`config.mk`:
```
export PLATFORM = ihp-sg13g2
export DESIGN_NAME = fdc_spi_master
export DESIGN_NICKNAME = d
export VERILOG_FILES = /design/src/rtl/fdc_spi_pkg.sv /design/src/rtl/fdc_spi_master_byte.sv /design/src/rtl/fdc_spi_master.sv
export SDC_FILE = /design/constraint.sdc
export NUM_CORES = 1
export LEC_CHECK = 0
export ABC_AREA = 1
export BUFFER_PORTS_ARGS = -buffer_cell sg13g2_buf_4
export CORE_ASPECT_RATIO = 1.1
export CORE_UTILIZATION = 55
export DETAILED_ROUTE_END_ITERATION = 6
export GPL_ROUTABILITY_DRIVEN = 0
export GPL_TIMING_DRIVEN = 0
export PLACE_DENSITY = 0.78
export SYNTH_ARGS = -nofsm -noshare
export SYNTH_HDL_FRONTEND = slang
export SYNTH_HIERARCHICAL = 1
export SYNTH_SLANG_ARGS = --single-unit
```
`constraint.sdc`:
```
create_clock -name clock_50 -period 1.75 [get_ports clock_50]
set_clock_uncertainty 0.2 [all_clocks]
set_input_delay 0.2625 -clock clock_50 [delete_from_list [all_inputs] [get_ports clock_50]]
set_output_delay 0.2625 -clock clock_50 [all_outputs]
set_load 0.02 [all_outputs]
```
`src/rtl/fdc_spi_pkg.sv`:
```
// Shared constants, op encodings and FSM states for the FDC SPI command master.
package fdc_spi_pkg;

  localparam logic [7:0] SPI_CMD_ADDR  = 8'h01;
  localparam logic [7:0] SPI_CMD_WRITE = 8'h02;
  localparam logic [7:0] SPI_CMD_READ  = 8'h03;
  localparam logic [7:0] SPI_DUMMY     = 8'h00;

  localparam logic [1:0] OP_SET_ADDR = 2'd0;
  localparam logic [1:0] OP_WRITE    = 2'd1;
  localparam logic [1:0] OP_READ     = 2'd2;
  localparam logic [1:0] OP_RSVD     = 2'd3;

  typedef enum logic [2:0] {IDLE, SETUP, HIGH, LOW, GAP, FINISH} state_t;

  // Byte number idx of the frame sequence a command expands to; unused slots give the dummy byte.
  function automatic logic [7:0] cmd_byte(input logic [1:0] op, input logic [15:0] addr,
                                          input logic [7:0] wdata, input logic [1:0] idx);
    logic [7:0] b;
    b = SPI_DUMMY;
    case (idx)
      2'd0: begin
        case (op)
          OP_SET_ADDR: b = SPI_CMD_ADDR;
          OP_WRITE:    b = SPI_CMD_WRITE;
          OP_READ:     b = SPI_CMD_READ;
          default:     b = SPI_DUMMY;
        endcase
      end
      2'd1: begin
        if (op == OP_SET_ADDR) b = addr[15:8];
        else if (op == OP_WRITE) b = wdata;
      end
      2'd2: begin
        if (op == OP_SET_ADDR) b = addr[7:0];
      end
      default: b = SPI_DUMMY;
    endcase
    return b;
  endfunction

  function automatic logic [1:0] last_index(input logic [1:0] op);
    return (op == OP_SET_ADDR) ? 2'd2 : 2'd1;
  endfunction

endpackage

```
`src/rtl/fdc_spi_master_byte.sv`:
```
// Shifts one SS-framed mode-0 byte: SETUP, then eight HIGH/LOW half-periods of CLK_DIV cycles.
module spi_byte_master
  import fdc_spi_pkg::*;
#(
  parameter int CLK_DIV = 6
) (
  input  logic       clock_50,
  input  logic       reset,
  input  logic       start,
  input  logic [7:0] tx_byte,
  input  logic       miso,
  output logic       sclk,
  output logic       mosi,
  output logic       ss,
  output logic [7:0] rx_byte,
  output logic       byte_done
);

  state_t      state_q, state_d;
  logic [7:0]  cnt_q, cnt_d;
  logic [2:0]  bit_q, bit_d;
  logic [6:0]  shift_q, shift_d;
  logic [7:0]  rx_q, rx_d;
  logic        sclk_q, sclk_d, mosi_q, mosi_d, ss_q, ss_d;
  logic        tick;

  assign tick = (cnt_q == 8'(CLK_DIV - 1));

  always_ff @(posedge clock_50 or negedge reset) begin
    if (!reset) begin
      state_q <= IDLE;
      cnt_q   <= 8'd0;
      bit_q   <= 3'd0;
      shift_q <= 7'd0;
      rx_q    <= 8'd0;
      sclk_q  <= 1'b0;
      mosi_q  <= 1'b0;
      ss_q    <= 1'b1;
    end else begin
      state_q <= state_d;
      cnt_q   <= cnt_d;
      bit_q   <= bit_d;
      shift_q <= shift_d;
      rx_q    <= rx_d;
      sclk_q  <= sclk_d;
      mosi_q  <= mosi_d;
      ss_q    <= ss_d;
    end
  end

  always_comb begin
    state_d   = state_q;
    cnt_d     = (state_q == IDLE || tick) ? 8'd0 : cnt_q + 8'd1;
    bit_d     = bit_q;
    shift_d   = shift_q;
    rx_d      = rx_q;
    sclk_d    = sclk_q;
    mosi_d    = mosi_q;
    ss_d      = ss_q;
    byte_done = 1'b0;
    case (state_q)
      IDLE: begin
        if (start) begin
          state_d = SETUP;
          ss_d    = 1'b0;
          mosi_d  = tx_byte[7];
          shift_d = tx_byte[6:0];
          bit_d   = 3'd0;
        end
      end
      SETUP: begin
        if (tick) begin
          state_d = HIGH;
          sclk_d  = 1'b1;
          rx_d    = {rx_q[6:0], miso};
        end
      end
      HIGH: begin
        if (tick) begin
          state_d = LOW;
          sclk_d  = 1'b0;
          // After the last bit MOSI is simply held through the closing LOW phase.
          if (bit_q != 3'd7) begin
            mosi_d  = shift_q[6];
            shift_d = {shift_q[5:0], 1'b0};
          end
        end
      end
      LOW: begin
        if (tick) begin
          if (bit_q == 3'd7) begin
            state_d   = IDLE;
            ss_d      = 1'b1;
            mosi_d    = 1'b0;
            byte_done = 1'b1;
          end else begin
            state_d = HIGH;
            bit_d   = bit_q + 3'd1;
            sclk_d  = 1'b1;
            rx_d    = {rx_q[6:0], miso};
          end
        end
      end
      default: state_d = IDLE;
    endcase
  end

  assign sclk    = sclk_q;
  assign mosi    = mosi_q;
  assign ss      = ss_q;
  assign rx_byte = rx_q;

endmodule

```
`src/rtl/fdc_spi_master.sv`:
```
// Expands host commands into FDC SPI byte sequences with inter-byte gaps and captures READ data.
module fdc_spi_master
  import fdc_spi_pkg::*;
#(
  parameter int CLK_DIV    = 6,
  parameter int GAP_CYCLES = 24
) (
  input  logic        clock_50,
  input  logic        reset,
  input  logic        cmd_valid,
  output logic        cmd_ready,
  input  logic [1:0]  cmd_op,
  input  logic [15:0] cmd_addr,
  input  logic [7:0]  cmd_wdata,
  output logic        done,
  output logic [7:0]  rdata,
  output logic        busy,
  output logic        sclk,
  output logic        mosi,
  input  logic        miso,
  output logic        ss
);

  state_t      state_q, state_d;
  logic [1:0]  op_q, op_d;
  logic [15:0] addr_q, addr_d;
  logic [7:0]  wdata_q, wdata_d;
  logic [1:0]  idx_q, idx_d;
  logic [7:0]  gap_q, gap_d;
  logic [7:0]  rdata_q, rdata_d;
  logic        start, byte_done;
  logic [7:0]  tx_byte, rx_byte;

  spi_byte_master #(.CLK_DIV(CLK_DIV)) u_byte (
    .clock_50  (clock_50),
    .reset     (reset),
    .start     (start),
    .tx_byte   (tx_byte),
    .miso      (miso),
    .sclk      (sclk),
    .mosi      (mosi),
    .ss        (ss),
    .rx_byte   (rx_byte),
    .byte_done (byte_done)
  );

  always_ff @(posedge clock_50 or negedge reset) begin
    if (!reset) begin
      state_q <= IDLE;
      op_q    <= OP_SET_ADDR;
      addr_q  <= 16'd0;
      wdata_q <= 8'd0;
      idx_q   <= 2'd0;
      gap_q   <= 8'd0;
      rdata_q <= 8'd0;
    end else begin
      state_q <= state_d;
      op_q    <= op_d;
      addr_q  <= addr_d;
      wdata_q <= wdata_d;
      idx_q   <= idx_d;
      gap_q   <= gap_d;
      rdata_q <= rdata_d;
    end
  end

  // SETUP here means "a byte is in flight"; the HIGH/LOW detail lives in spi_byte_master.
  always_comb begin
    state_d = state_q;
    op_d    = op_q;
    addr_d  = addr_q;
    wdata_d = wdata_q;
    idx_d   = idx_q;
    gap_d   = gap_q;
    rdata_d = rdata_q;
    start   = 1'b0;
    tx_byte = SPI_DUMMY;
    case (state_q)
      IDLE, FINISH: begin
        state_d = IDLE;
        if (cmd_valid) begin
          op_d    = cmd_op;
          addr_d  = cmd_addr;
          wdata_d = cmd_wdata;
          idx_d   = 2'd0;
          if (cmd_op == OP_RSVD) begin
            state_d = FINISH;
          end else begin
            state_d = SETUP;
            start   = 1'b1;
            tx_byte = cmd_byte(cmd_op, cmd_addr, cmd_wdata, 2'd0);
          end
        end
      end
      SETUP: begin
        if (byte_done) begin
          state_d = GAP;
          gap_d   = 8'd0;
        end
      end
      GAP: begin
        if (gap_q == 8'(GAP_CYCLES - 1)) begin
          if (idx_q == last_index(op_q)) begin
            state_d = FINISH;
            if (op_q == OP_READ) rdata_d = rx_byte;
          end else begin
            state_d = SETUP;
            idx_d   = idx_q + 2'd1;
            start   = 1'b1;
            tx_byte = cmd_byte(op_q, addr_q, wdata_q, idx_q + 2'd1);
          end
        end else begin
          gap_d = gap_q + 8'd1;
        end
      end
      default: state_d = IDLE;
    endcase
  end

  assign cmd_ready = (state_q == IDLE) || (state_q == FINISH);
  assign busy      = ~cmd_ready;
  assign done      = (state_q == FINISH);
  assign rdata     = rdata_q;

endmodule

```
`ihp-sg13g2_excerpts/config.mk`:
```
# From ihp-sg13g2/config.mk (excerpt)
# The design's config.mk overrides what is set with ?=.
export DONT_USE_CELLS += \
sg13g2_lgcp_1 \
sg13g2_sighold \
sg13g2_slgcp_1 \
sg13g2_dfrbp_2
export MIN_ROUTING_LAYER    ?= Metal2
export MAX_ROUTING_LAYER    ?= Metal5
```
`ihp-sg13g2_excerpts/tech.lef`:
```
# From ihp-sg13g2/lef/sg13g2_tech.lef (excerpt)
LAYER Metal1
  TYPE ROUTING ;
  DIRECTION HORIZONTAL ;
  PITCH 0.42 ;
  WIDTH 0.16 ;
END Metal1
LAYER Metal2
  TYPE ROUTING ;
  DIRECTION VERTICAL ;
  PITCH 0.48 ;
  WIDTH 0.20 ;
END Metal2
LAYER Metal3
  TYPE ROUTING ;
  DIRECTION HORIZONTAL ;
  PITCH 0.42 ;
  WIDTH 0.20 ;
END Metal3
LAYER Metal4
  TYPE ROUTING ;
  DIRECTION VERTICAL ;
  PITCH 0.48 ;
  WIDTH 0.20 ;
END Metal4
LAYER Metal5
  TYPE ROUTING ;
  DIRECTION HORIZONTAL ;
  PITCH 0.42 ;
  WIDTH 0.20 ;
END Metal5
# From ihp-sg13g2/lef/sg13g2_stdcell.lef (excerpt)
SITE CoreSite
  CLASS CORE ;
  SIZE 0.48 BY 3.78 ;
END CoreSite
```
`ihp-sg13g2_excerpts/setRC.tcl`:
```
# From ihp-sg13g2/setRC.tcl (excerpt)
# Resistance in kohm and capacitance in pF, per um of wire. Final timing uses extracted values instead.
set_layer_rc -layer Metal2 -resistance 2.53519E-03 -capacitance 1.69121E-04
set_layer_rc -layer Metal3 -resistance 1.54329E-03 -capacitance 1.82832E-04
set_layer_rc -layer Metal4 -resistance 6.31424E-04 -capacitance 1.66454E-04
set_layer_rc -layer Metal5 -resistance 6.84051E-04 -capacitance 8.57431E-05
set_wire_rc -signal -resistance 2.07259E-03 -capacitance 1.73072E-04
set_wire_rc -clock -resistance 2.48603E-03 -capacitance 1.44812E-04
```
`ihp-sg13g2_excerpts/cells.lib`:
```
/* An excerpt, not the whole library; the values are those that the flow read. Cells: for some kinds
   of gate, the type with the most instances after synthesis of the first run. It also covers part
   of the worst setup path after synthesis of the first run. Delay tables are given for some arcs of
   that path, cut to the rows and columns near its slews and loads. Everything else is left out. */
/* ihp-sg13g2/lib/sg13g2_stdcell_typ_1p20V_25C.lib */
library (sg13g2_stdcell_typ_1p20V_25C) {
  delay_model : table_lookup;
  capacitive_load_unit (1,pf);
  leakage_power_unit : "1pW";
  time_unit : "1ns";
  voltage_unit : "1V";
  input_threshold_pct_fall : 50;
  input_threshold_pct_rise : 50;
  nom_temperature : 25;
  nom_voltage : 1.2;
  output_threshold_pct_fall : 50;
  output_threshold_pct_rise : 50;
  slew_lower_threshold_pct_fall : 20;
  slew_lower_threshold_pct_rise : 20;
  slew_upper_threshold_pct_fall : 80;
  slew_upper_threshold_pct_rise : 80;
  operating_conditions (sg13g2_stdcell_typ_1p20V_25C) {
    process : 1;
    temperature : 25;
    voltage : 1.2;
  }
  lu_table_template (TIMING_DELAY_7x7ds1) {
    variable_1 : input_net_transition;
    variable_2 : total_output_net_capacitance;
  }
  cell (sg13g2_buf_4) {
    area : 14.5152;
    pin (X) {
      direction : "output";
      function : "A";
      timing () {
        related_pin : "A";
        timing_sense : positive_unate;
        timing_type : combinational;
        cell_fall (TIMING_DELAY_7x7ds1) {
          index_1 ("0.0186, 0.0966, 0.174");
          index_2 ("0.001, 0.0936");
          values ( \
            "0.0624446, 0.126646", \
            "0.0998451, 0.165055", \
            "0.124525, 0.191821" \
          );
        }
      }
    }
    pin (A) {
      direction : "input";
      capacitance : 0.00370215;
      rise_capacitance : 0.0038592;
      fall_capacitance : 0.00354511;
    }
  }
  cell (sg13g2_dfrbpq_1) {
    area : 48.9888;
    cell_leakage_power : 510.516;
    pin (Q) {
      direction : "output";
      function : "IQ";
      timing () {
        related_pin : "CLK";
        timing_sense : non_unate;
        timing_type : rising_edge;
        cell_rise (TIMING_DELAY_7x7ds1) {
          index_1 ("0.0186, 0.0966");
          index_2 ("0.001, 0.0234");
          values ( \
            "0.156312, 0.221556", \
            "0.193883, 0.259702" \
          );
        }
      }
    }
    pin (CLK) {
      direction : "input";
      capacitance : 0.00276968;
      rise_capacitance : 0.00296935;
      fall_capacitance : 0.00253673;
    }
    pin (D) {
      direction : "input";
      capacitance : 0.00141962;
      rise_capacitance : 0.00140953;
      fall_capacitance : 0.00142972;
    }
    pin (RESET_B) {
      direction : "input";
      capacitance : 0.00508666;
      rise_capacitance : 0.00509659;
      fall_capacitance : 0.00507838;
    }
    ff (IQ,IQN) {
      clear : "RESET_B'";
      clocked_on : "CLK";
      next_state : "D";
    }
  }
  cell (sg13g2_inv_1) {
    area : 5.4432;
    cell_leakage_power : 63.0032;
    pin (Y) {
      direction : "output";
      function : "!(A)";
      timing () {
        related_pin : "A";
        timing_sense : negative_unate;
        timing_type : combinational;
        cell_fall (TIMING_DELAY_7x7ds1) {
          index_1 ("0.0186, 0.0966");
          index_2 ("0.001, 0.0234, 0.039");
          values ( \
            "0.0198838, 0.0721482, 0.106608", \
            "0.0396842, 0.11785, 0.155482" \
          );
        }
      }
    }
    pin (A) {
      direction : "input";
      capacitance : 0.00286745;
      rise_capacitance : 0.0029192;
      fall_capacitance : 0.00281571;
    }
  }
  cell (sg13g2_nand2_1) {
    area : 7.2576;
    cell_leakage_power : 81.2456;
    pin (Y) {
      direction : "output";
      function : "!(A*B)";
    }
    pin (A) {
      direction : "input";
      capacitance : 0.00288593;
      rise_capacitance : 0.00292764;
      fall_capacitance : 0.00284422;
    }
    pin (B) {
      direction : "input";
      capacitance : 0.00297812;
      rise_capacitance : 0.00309603;
      fall_capacitance : 0.0028602;
    }
  }
  cell (sg13g2_nand2b_1) {
    area : 9.072;
    pin (Y) {
      direction : "output";
      function : "!(!A_N*B)";
      timing () {
        related_pin : "A_N";
        timing_sense : positive_unate;
        timing_type : combinational;
        cell_rise (TIMING_DELAY_7x7ds1) {
          index_1 ("0.0186, 0.0966");
          index_2 ("0.001, 0.0234");
          values ( \
            "0.0520899, 0.117563", \
            "0.0854411, 0.151485" \
          );
        }
      }
    }
    pin (A_N) {
      direction : "input";
      capacitance : 0.00224218;
      rise_capacitance : 0.0022721;
      fall_capacitance : 0.00221226;
    }
    pin (B) {
      direction : "input";
      capacitance : 0.00302537;
      rise_capacitance : 0.00314371;
      fall_capacitance : 0.00290704;
    }
  }
  cell (sg13g2_nor2_1) {
    area : 7.2576;
    cell_leakage_power : 82.9235;
    pin (Y) {
      direction : "output";
      function : "!(A+B)";
      timing () {
        related_pin : "B";
        timing_sense : negative_unate;
        timing_type : combinational;
        cell_rise (TIMING_DELAY_7x7ds1) {
          index_1 ("0.0186, 0.0966, 0.174");
          index_2 ("0.001, 0.0234, 0.039");
          values ( \
            "0.0354437, 0.167884, 0.257977", \
            "0.0583183, 0.203188, 0.293381", \
            "0.0706742, 0.236449, 0.327929" \
          );
        }
      }
    }
    pin (A) {
      direction : "input";
      capacitance : 0.00304068;
      rise_capacitance : 0.00301218;
      fall_capacitance : 0.00306918;
    }
    pin (B) {
      direction : "input";
      capacitance : 0.00291906;
      rise_capacitance : 0.00299277;
      fall_capacitance : 0.00284534;
    }
  }
  cell (sg13g2_o21ai_1) {
    area : 9.072;
    cell_leakage_power : 126.64;
    pin (Y) {
      direction : "output";
      function : "!((A1+A2)*B1)";
      timing () {
        related_pin : "A1";
        timing_sense : negative_unate;
        timing_type : combinational;
        cell_rise (TIMING_DELAY_7x7ds1) {
          index_1 ("0.0186, 0.0966");
          index_2 ("0.001, 0.0234");
          values ( \
            "0.0668415, 0.223627", \
            "0.0953483, 0.256032" \
          );
        }
      }
    }
    pin (A1) {
      direction : "input";
      capacitance : 0.00337155;
      rise_capacitance : 0.00346418;
      fall_capacitance : 0.00327892;
    }
    pin (A2) {
      direction : "input";
      capacitance : 0.0033406;
      rise_capacitance : 0.00352754;
      fall_capacitance : 0.00315366;
    }
    pin (B1) {
      direction : "input";
      capacitance : 0.00320963;
      rise_capacitance : 0.00329962;
      fall_capacitance : 0.00311964;
    }
  }
}
```
# Use of the excerpt's cells after synthesis of the first run
# synth_cells_by_type
lib_cell	count	total_area_um2
nand2_1	84	609.6
dfrbpq_1	77	3772.1
inv_1	55	299.4
o21ai_1	46	417.3
nor2_1	41	297.6
nand2b_1	12	108.9
buf_4	4	58.1
types not in the excerpt (19)	113	1398.7
all cells	432	6961.6

# Cell delays on the worst setup path before layout of the first run
# Ideal clock, no wire load.
# synth_path_start
path_kind	register to register
launch_clk_at_ns	0.0000
# synth_arcs
lib_cell	pins	edge_in_out	in_slew_ns	fanout	output_load_pF	arc_delay_ns	t_out_ns
dfrbpq_1	CLK -> Q	rise -> rise	0.0000	5	0.0198	0.2019	0.2019
xnor2_1	A -> Y	rise -> rise	0.0892	4	0.0315	0.2625	0.4644
nand2_2	A -> Y	rise -> fall	0.2858	6	0.0182	0.1375	0.6019
nor2_1	B -> Y	fall -> rise	0.1074	2	0.0056	0.0902	0.6921
nand2b_1	A_N -> Y	rise -> rise	0.0795	2	0.0054	0.0910	0.7831
nand2b_1	A_N -> Y	rise -> rise	0.0527	1	0.0029	0.0723	0.8554
inv_1	A -> Y	rise -> fall	0.0317	4	0.0148	0.0581	0.9135
nor2_1	B -> Y	fall -> rise	0.0526	2	0.0090	0.0950	1.0084
nand2_2	B -> Y	rise -> fall	0.0970	4	0.0121	0.0847	1.0932
buf_4	A -> X	fall -> fall	0.0550	10	0.0310	0.1009	1.1940
o21ai_1	A1 -> Y	fall -> rise	0.0392	1	0.0014	0.0773	1.2713
# synth_capture
arrival_ns	1.2713
required_time_ns	1.4230
path_slack_ns	0.1517

==> results of run 1 <==
[routing by layer]
| layer | part of all wire | vias to the layer above | track usage |
|---|---|---|---|
| Metal1 | - | 1720 | - |
| Metal2 | 0.55 | 1460 | 0.2283 |
| Metal3 | 0.41 | 98 | 0.1211 |
| Metal4 | 0.043 | 0 | 0 |
| Metal5 | 0 | - | 0 |
[area by class of cell]
| type | instances | share of cell area |
|---|---|---|
| Sequential cell | 77 | 0.4293 |
| Multi-Input combinational cell | 289 | 0.3144 |
| Timing Repair Buffer | 110 | 0.1592 |
| Clock buffer | 17 | 0.04454 |
| Inverter | 58 | 0.03670 |
| Buffer | 8 | 0.01402 |
| Clock inverter | 3 | 0.001856 |
[logic make-up after synthesis]
family	share of synthesized area
muxes	0.06255
xor gates and xnor gates	0.002085
and+or+nand+nor	0.2359
buffers and inverters	0.06385
AOI/OAI and AO/OA	0.09379
DFF	0.5418
[critical path: cells and delay by family (launching register included)]
kind | cells | cell delay [ns]
simple gates | 8 | 0.63
buf+inv | 6 | 0.40
flops | 1 | 0.19
compound gates | 1 | 0.09
[cell usage after synthesis]
master and number:
buf_4 4, dfrbpq_1 77, inv_1 55, xnor2_1 1, nor2b_1 2, a22oi_1 6, nand3b_1 1, buf_8 2
nor3_1 13, nand3_1 20, nand2b_2 1, a21o_1 1, a21oi_1 3, nand2_2 10, nand2b_1 12, nand4_1 3
mux2_1 24, or2_1 1, a21oi_2 9, nor4_2 1, nor2_2 10, inv_2 3, buf_2 2, nand2_1 84
nor2_1 41, o21ai_1 46
[through the flow]
stage,cells,worst slack [ns],TNS (ns),util
after CTS,554,0.005662,0,0.7206
after floorplan,432,0.1517,0,-
final,562,0.09894,0,0.7282
after detailed placement,502,-0.3254,-2.023,0.6440
after global routing,562,-0.02144,-0.02401,0.7282
after global placement,475,-0.04224,-0.1983,0.6278
[state kept, by name, summed over array words and instances, names as in the netlist, 3 cells and up]
signal          count
u_byte/shift_q      7
wdata_q             8
addr_q             16
rdata               8
gap_q               8
u_byte/cnt_q        8
u_byte/rx_byte      8
u_byte/bit_q        3
[power breakdown]
group | internal, uW | switching (uW)
registers | 2880 | 145
clock network | 694 | 446
logic | 583 | 669
total | 4150 | 1260
[worst min-delay path by stage]
stage	from	slack (ns)	to
floorplan	u_byte/shift_q[2]	0.07	u_byte/shift_q[2]
global placement	u_byte/shift_q[4]	0.08	u_byte/shift_q[4]
detailed placement	rdata[7]	0.08	rdata[7]
CTS	reset	0.06	u_byte/sclk
global route	reset	0.06	u_byte/sclk
finish	reset	0.06	u_byte/sclk
[timing repair]
action / in CTS / in global routing
resized for setup: 8 / 9
endpoints found under the hold margin: 28 / 0
cloned: 0 / 0
endpoints found under the setup margin: 11 / 14
hold buffers: 28 / 0
pin swaps: 3 / 8
setup buffers: 4 / 8
==> metrics.cfg, run 1 <==
[power_and_ir_drop]
power.density_nw_per_um2 = 615.3
ir_drop_mv = 8.744
p_leak_uw = 0.2791
finalPower_uw = 5414

[floorplanning]
dieWidth_um = 142.3
io_pins = 44
n_tap_cell = 0
die_height_um = 153
num_rows = 30
die_area_um2 = 21770
core_um2 = 12080
initial_utilization = 0.5761

[finish]
stdcell_area_um2 = 8800
antenna_cells = 0
mostFrequentLayoutCell = nand2_1
layout.nets = 591
multiInputGateArea_um2 = 2767
layout_common_cells = 82 x nand2_1, 74 x dfrbpq_1, 57 x inv_1
fillers = 508
final-seq-area_um2 = 3778
drive_gt1_frac = 0.2046
syn2layout_area_growth_pct = 26.40

[synthesis]
ys_warn_count = 4
synth_nets = 462
syn_inst = 432
yosys.area.top_type = dfrbpq_1
seq_area_frac_synth = 0.5418
synth.area.top_cells = dfrbpq_1 54%, nand2_1 8.8%, mux2_1 6.3%
avgSynthCellArea_um2 = 16.12
synth-seq-cells = 77
synth_top_area_share = 0.5418
ys_types = 26
synth_area_um2 = 6962

[clocking]
cts.htree.levels = 4
clk_pin_slew_worst_paths_ns = 0.03
root_buffer = buf_4
cts_tree = built
cts_buffers = 17
clock_sinks = 77
clk-insertion-delay-late_ns = 0.34
clk_path_buf_depth = 2

[timing]
report.final.slew_viol_count = 0
max_slew.worst_pin.slew_ns = 0.2840
relSlewSlack = 0.8867
drv_fanout = 1
fin_crit_sh = 0.9435
hold_violations = 0
holdWs_ns = 0.06172
rsz0062_at_grt = yes
period_minus_slack_ns = 1.651
fmax_mhz = 605.7
setup_viol = 0

[critical_path]
r2r_end = u_byte/shift_q[2]
endpoint_kind = register
cp.arrival_ns = 1.65
reg2reg_depth = 15
path_class = reg2reg
critical_path_required_ns = 1.75
path_max_fanout = 8
worstSetupStartpoint = op_q[0]
reg2reg_slack_ns = 0.1
r2r_start = op_q[0]
timing.critical_path.cells = nor2_2 -> buf_8 -> inv_1 -> nand2_1 -> nand2_2 -> inv_1 -> nand3_1 -> nand2b_1 -> nand2b_1 -> inv_2 -> nor2_2 -> nand2_2 -> buf_4 -> buf_8 -> o21ai_1
slowest_delay_ns = 0.19
endpoint = u_byte/shift_q[2]
critPathLaunchType = register
slowest_stage = dfrbpq_2

[drt]
drcViolationCount = 0
wl_per_cell_um = 22.99
num_vias = 3278
viasPerCell = 5.833
dr_wl_metal3_um = 5247
wl_metal4_um = 557
wl_metal2_um = 7116
drt_first_pass_iters = 4
postRouteAntennaNets = 0
drt_wl_total_um = 12920
drt_iter0_markers = 206

[global_route]
grt_usage = 0.08469
grt_pass1_vias = 3210
antenna_found_initial = 0
grt-ovfl-total = 0
grt_pass1_wl_um = 20590
grt_max_degree = 17

[worst_hold_path]
holdCritPathClass = in2async

[run_status]
run_status = finished with violations
violations = fanout limit

[flow_run]
drv_cap = 0

[place]
place_area_um2 = 7782
io_buffers = 43
dpl.hpwl_um = 9244

No activity file was read; power rests on OpenSTA's default activity.
==> run 2, diff against run 1 <==
--- a/config.mk
+++ b/config.mk
@@ -13,4 +13,5 @@
 export GPL_ROUTABILITY_DRIVEN = 0
 export GPL_TIMING_DRIVEN = 0
+export MAX_ROUTING_LAYER = Metal4
 export PLACE_DENSITY = 0.78
 export SYNTH_ARGS = -nofsm -noshare
==> constraint.sdc (replaced) <==
create_clock -name clock_50 -period 1.75 [get_ports clock_50]
set_clock_uncertainty 0.2 [all_clocks]
set_input_delay 0.175 -clock clock_50 [delete_from_list [all_inputs] [get_ports clock_50]]
set_output_delay 0.175 -clock clock_50 [all_outputs]
set_load 0.02 [all_outputs]
==> metrics.cfg, run 2 (same netlist as run 1, synthesis figures left out) <==
[drt]
drt_iter0_markers = 236  ; +15%
wl_metal2_um = 7167  ; +0.72%
wl_metal4_um = 601  ; +7.9%
dr_wl_metal3_um = 5279  ; +0.61%
wl_per_cell_um = 23.18  ; +0.80%
drcViolationCount = 0  ; unchanged
drt_wl_total_um = 13050  ; +0.98%
num_vias = 3306  ; +0.85%
drt_first_pass_iters = 4  ; unchanged
viasPerCell = 5.872  ; +0.68%
postRouteAntennaNets = 0  ; unchanged

[power_and_ir_drop]
power.density_nw_per_um2 = 615.0  ; about the same
pwr-share-comb = 0.232  ; about the same
ir_drop_mv = 16.64  ; +90%
p_clk_frac = 0.210  ; about the same
p_leak_uw = 0.2783  ; -0.28%
power_switching_uw = 1267  ; +0.57%
cell_internal_pwr_uw = 4155  ; about the same
seqPwrFrac = 0.558  ; about the same
p_sw_frac = 0.2337  ; +0.0009737

[floorplanning]
dieWidth_um = 142.3  ; unchanged
core_um2 = 12080  ; unchanged
die_height_um = 153  ; unchanged
n_tap_cell = 0  ; unchanged
die_area_um2 = 21770  ; unchanged
io_pins = 44  ; unchanged
initial_utilization = 0.5761  ; unchanged
num_rows = 30  ; unchanged

[critical_path]
cp.arrival_ns = 1.64  ; about the same
cp_top_family = simple AND/OR/NAND/NOR gates
reg2reg_depth = 15  ; unchanged
r2r_start = op_q[0]
path_class = reg2reg
endpoint_kind = register
timing.critical_path.cells = nor2_2 -> buf_8 -> inv_1 -> nand2_1 -> nand2_2 -> inv_1 -> nand3_1 -> nand2b_1 -> nand2b_1 -> inv_2 -> nor2_2 -> nand2_2 -> buf_4 -> buf_8 -> o21ai_1
reg2reg_slack_ns = 0.11  ; about the same
r2r_end = u_byte/shift_q[2]
path_max_fanout = 8  ; unchanged
cp.buffers_inverters = 6  ; unchanged
critPathLaunchType = register
slowest_delay_ns = 0.19  ; about the same
slowest_stage = dfrbpq_2
critical_path_required_ns = 1.75  ; about the same

[clocking]
cts_buffers = 17  ; unchanged
clk-insertion-delay-late_ns = 0.34  ; about the same
clk_path_buf_depth = 2  ; unchanged
cts.htree.levels = 4  ; unchanged
cts_tree = built
clk_pin_slew_worst_paths_ns = 0.03  ; about the same
root_buffer = buf_4
clock_sinks = 77  ; unchanged

[place]
placedCellCount = 502  ; unchanged
dpl.hpwl_um = 9244  ; unchanged
io_buffers = 43  ; unchanged

[timing]
max_slew.worst_pin.slew_ns = 0.2803  ; -0.003632 ns
drv_fanout = 1  ; unchanged
relSlewSlack = 0.8882  ; +0.001449
report.final.slew_viol_count = 0  ; unchanged
fin_crit_sh = 0.9361  ; -0.007364
fmax_mhz = 610.4  ; +0.79%
period_minus_slack_ns = 1.638  ; -0.01289 ns
rsz0062_at_grt = yes
setup_viol = 0  ; unchanged
hold_violations = 0  ; unchanged
holdWs_ns = 0.08893  ; +0.02721 ns

[finish]
multiInputGateArea_um2 = 2767  ; unchanged
syn2layout_area_growth_pct = 26.64
stdcell_count = 563  ; +0.18%
largest_reg_flops = 16  ; unchanged
antenna_cells = 0  ; unchanged
layout_common_cells = 82 x nand2_1, 74 x dfrbpq_1, 57 x inv_1
fillers = 508  ; unchanged
drive_gt1_frac = 0.2043  ; -0.0003635
fin_util = 0.7296  ; +0.001352
top_register = addr_q
layout.nets = 592  ; +0.17%
final-seq-area_um2 = 3778  ; unchanged
mostFrequentLayoutCell = nand2_1

[worst_hold_path]
holdPathEnd = rdata[1]
hold_depth = 2
holdCritPathClass = reg2reg
min_from = rdata[1]

[global_route]
antenna_found_initial = 0  ; unchanged
grt_usage = 0.1186  ; +0.03390
grt-ovfl-total = 0  ; unchanged
grt_pass1_wl_um = 20840  ; +1.2%
grt_max_degree = 17  ; unchanged
grt_pass1_vias = 3238  ; +0.87%

[run_status]
violations = fanout limit
run_status = finished with violations

[flow_run]
drv_cap = 0  ; unchanged

## run 2: cell types whose count changed in the layout (fill, tap and decap cells not counted), sizes merged
cell	previous run	this run
dlygate4sd3	28	29
## run 2: final cells by class
class | count | area share
Sequential cell | 77 | 0.4285
Multi-Input combinational cell | 289 | 0.3139
Timing Repair Buffer | 111 | 0.1607
Clock buffer | 17 | 0.04445
Inverter | 58 | 0.03663
Buffer | 8 | 0.01399
Clock inverter | 3 | 0.001852
## run 2: power groups by stage
stage	clock, uW	combinational [uW]	sequential (uW)
4_1_cts	1160	1200	3010
3_5_place_dp	0	1120	3040
5_1_grt	1230	1380	3050
6_report	1140	1260	3030
2_1_floorplan	0	778	2990
3_3_place_gp	0	1040	3030
## run 2: what timing repair did
action / in CTS / in global routing
endpoints found under the hold margin: 32 / 0
resized for setup: 8 / 9
cloned: 0 / 0
hold buffers: 29 / 0
pin swaps: 3 / 8
endpoints found under the setup margin: 11 / 14
setup buffers: 4 / 8
## run 2: routing by layer
metal | vias up | part of all wire | global-route usage
Metal1 | 1724 | - | -
Metal2 | 1475 | 0.55 | 0.2345
Metal3 | 107 | 0.40 | 0.1208
Metal4 | 0 | 0.046 | 0
Metal5 | - | 0 | -
## run 2: worst min-delay path: cells and delay by family (launching register included)
family          cells  cell delay [ns]
compound gates      1             0.04
flops               1             0.18
simple gates        1             0.04
## run 2: per-stage QoR
step                      total power (uW)  setup WS, ns  instance area (um2)  TNS [ns]
after floorplan                       3770        0.1517                 6962         0
after global placement                4063      -0.04224                 7586   -0.1983
after detailed placement              4161       -0.3254                 7782    -2.023
after CTS                             5375      0.005662                 8724         0
after global routing                  5662      -0.02126                 8816  -0.02367
final                                 5422        0.1118                 8816         0
## run 2: worst max path at each step
stage	start	end	slack, ns	depth (start not counted)
floorplan	state_q[2]	u_byte/shift_q[2]	0.15	10
finish	op_q[0]	u_byte/shift_q[2]	0.11	15
detailed placement	op_q[0]	u_byte/shift_q[2]	-0.33	15
CTS	op_q[1]	u_byte/shift_q[2]	0.006	15
global route	op_q[0]	u_byte/shift_q[2]	-0.02	15
global placement	op_q[0]	u_byte/shift_q[2]	-0.04	13
==> run 3, diff against run 2 <==
Settings changed: SYNTH_HIERARCHICAL 1 to unset.
==> metrics.cfg, run 3 <==
[run_status]
run_status = finished with violations
violations = hold timing, fanout limit

[drt]
drt_first_pass_iters = 4  ; unchanged
drt_iter0_markers = 292  ; +24%
wl_per_cell_um = 22.08  ; -4.7%
postRouteAntennaNets = 0  ; unchanged
drt_wl_total_um = 12850  ; -1.5%
drcViolationCount = 0  ; unchanged
viasPerCell = 5.806  ; -1.1%
num_vias = 3379  ; +2.2%

[finish]
layout.nets = 611  ; +3.2%
antenna_cells = 0  ; unchanged
largest_reg_flops = 16  ; unchanged
mostFrequentLayoutCell = nand2_1
layout_common_cells = 127 x nand2_1, 77 x dfrbpq_1, 59 x inv_1
stdcell_count = 582  ; +3.4%
syn2layout_area_growth_pct = 25.36
top_register = addr_q
drive_gt1_frac = 0.1375  ; -0.06681

[clocking]
root_buffer = buf_4
clk_path_buf_depth = 2  ; unchanged
clock_sinks = 77  ; unchanged
clk_pin_slew_worst_paths_ns = 0.03  ; about the same
cts_buffers = 17  ; unchanged
cts_tree = built
cts.htree.levels = 4  ; unchanged
clk-insertion-delay-late_ns = 0.34  ; about the same

[floorplanning]
n_tap_cell = 0  ; unchanged
num_rows = 30  ; unchanged
die_area_um2 = 21580  ; -0.85%
initial_utilization = 0.5722  ; -0.003879
io_pins = 44  ; unchanged
dieWidth_um = 141.7  ; -0.42%
core_um2 = 12030  ; -0.45%
die_height_um = 152.3  ; -0.43%

[critical_path]
cp_top_family = buffers and inverters
path_class = reg2reg
cp.arrival_ns = 1.58  ; -0.06 ns
path_max_fanout = 8  ; unchanged
timing.critical_path.cells = nor2b_2 -> buf_8 -> buf_2 -> inv_1 -> nor3_1 -> nand2_2 -> buf_2 -> buf_1 -> o21ai_1
cp_common_cell = buf_2
slowest_stage = dfrbpq_1
cp.buffers_inverters = 5  ; -1
critPathLaunchType = register
critical_path_required_ns = 1.75  ; about the same
endpoint_kind = register
slowest_delay_ns = 0.21  ; +0.02 ns

[synthesis]
synth_most_common_cell = nand2_1
synth_flop_cell = dfrbpq_1
seq_area_frac_synth = 0.5480  ; +0.006123
synth-seq-cells = 77  ; unchanged
synth.area.top_cells = dfrbpq_1 55%, nand2_1 13%, o21ai_1 5.3%
syn_inst = 457  ; +5.8%
synth_top_area_share = 0.5480  ; +0.006123
synth_nets = 487  ; +5.4%
ys_warn_count = 1  ; -3
synth_area_um2 = 6884  ; -1.1%
yosys.area.top_type = dfrbpq_1
ys_top_cells_by_count = 128 x nand2_1, 77 x dfrbpq_1, 56 x inv_1
ys_types = 25  ; -3.8%
avgSynthCellArea_um2 = 15.06  ; -6.5%

[timing]
finalSetupTns_ns = 0  ; unchanged
setup_viol = 0  ; unchanged
relSlewSlack = 0.8623  ; -0.02594
hold_violations = 1  ; +1
setup_ws_ns = 0.1647  ; +0.05283 ns
report.final.slew_viol_count = 0  ; unchanged
holdWs_ns = -0.0003723  ; -0.08931 ns
max_slew.worst_pin.slew_ns = 0.3454  ; +0.06504 ns
fmax_mhz = 630.8  ; +3.3%
drv_fanout = 1  ; unchanged
fin_crit_sh = 0.9059  ; -0.03019
period_minus_slack_ns = 1.585  ; -0.05283 ns
rsz0062_at_grt = no

[flow_run]
drv_cap = 0  ; unchanged

[place]
dp_slack_ns = -0.03373  ; +0.2916 ns
io_buffers = 43  ; unchanged
placedCellCount = 526  ; +4.8%
dpl.hpwl_um = 9156  ; -0.96%

[power_and_ir_drop]
finalPower_uw = 3579  ; -34%
p_leak_uw = 0.2736  ; -1.7%
power.density_nw_per_um2 = 414.7  ; -33%
ir_drop_mv = 6.699  ; -60%

[global_route]
antenna_found_initial = 0  ; unchanged
grt_max_degree = 17  ; unchanged
grt_pass1_vias = 3280  ; +1.3%
grt_usage = 0.1189  ; +0.0002680
grt-ovfl-total = 0  ; unchanged
grt_pass1_wl_um = 21000  ; +0.76%

[worst_hold_path]
holdCritPathClass = in2async

==> run 3: cell types whose count changed after synthesis, moves of 6 or more <==
| cell | before | now |
|---|---|---|
| nand2_1 | 84 | 128 |
| a21oi_1 | 3 | 29 |
| mux2_1 | 24 | 13 |
| a21oi_2 | 9 | 0 |
| nand2b_1 | 12 | 3 |
| nand2_2 | 10 | 2 |
| nor2_1 | 41 | 49 |
| nand3_1 | 20 | 13 |
| a22oi_1 | 6 | 0 |
| nor2_2 | 10 | 4 |
| o21ai_1 | 46 | 40 |
==> run 3: what timing repair did <==
| item | in CTS | in global routing |
|---|---|---|
| resized for setup | 1 | 3 |
| hold buffers | 28 | 0 |
| endpoints found under the setup margin | 6 | 24 |
| endpoints found under the hold margin | 29 | 0 |
| pin swaps | 1 | 2 |
| setup buffers | 0 | 8 |
==> run 3: where the power goes <==
group | total (uW) | internal (uW) | switching (uW)
Clock | 1150 | 693 | 456
Combinational | 117 | 71.6 | 45.2
Sequential | 2310 | 2310 | 1.73
==> run 3: cells by family after synthesis <==
kind of cell,after synthesis,share of synthesized area
flip-flops,77,0.5480
AND/OR/NAND/NOR,227,0.2570
multiplexers,13,0.03426
XOR/XNOR,3,0.006326
buffers and inverters,67,0.06168
AO/OA/AOI/OAI,70,0.09278
==> run 3: area by class of cell <==
type / instances / area, um2
Sequential cell: 77 / 3772
Multi-Input combinational cell: 313 / 2691
Clock buffer: 17 / 391.9
Buffer: 9 / 101.6
Inverter: 58 / 323.0
Timing Repair Buffer: 105 / 1334
Clock inverter: 3 / 16.33
Fill cell: 550 / 3400
==> run 3: routing by layer <==
metal | routed length (um) | global-route usage | vias to the layer above
Metal1 | - | - | 1761
Metal2 | 7332 | 0.2324 | 1520
Metal3 | 4867 | 0.1186 | 98
Metal4 | 652 | 0.005652 | 0
Metal5 | 0 | - | -
==> run 3: stage by stage <==
| stage | area [um2] | utilization |
|---|---|---|
| final | 8629 | 0.7173 |
| after global routing | 8629 | 0.7173 |
| after CTS | 8566 | 0.7121 |
| after detailed placement | 7697 | 0.6398 |
| after global placement | 7508 | 0.6241 |
| after floorplan | 6884 | - |
==> run 3: path summary, 6_finish.rpt <==
check | cells past startpoint | from | slack, ns | end
max | 9 | state_q[2] | 0.16 | rdata[0]
min reg2reg | 1 | u_byte.cnt_q[0] | 0.09 | u_byte.cnt_q[0]
max in group asynchronous | 5 | reset | 0.61 | u_byte.cnt_q[2]
max reg2reg | 9 | state_q[2] | 0.16 | rdata[0]
min | 2 | reset | -0.0004 | state_q[2]
min in group clock_50 | 1 | u_byte.cnt_q[0] | 0.09 | u_byte.cnt_q[0]
==> run 3: worst reg2reg max path, delay by kind of cell (launching register included) <==
family | cells | stage delay [ns]
AO/OA/AOI/OAI | 1 | 0.12
buffers and inverters | 5 | 0.55
flip-flops | 1 | 0.21
AND/OR/NAND/NOR | 3 | 0.39
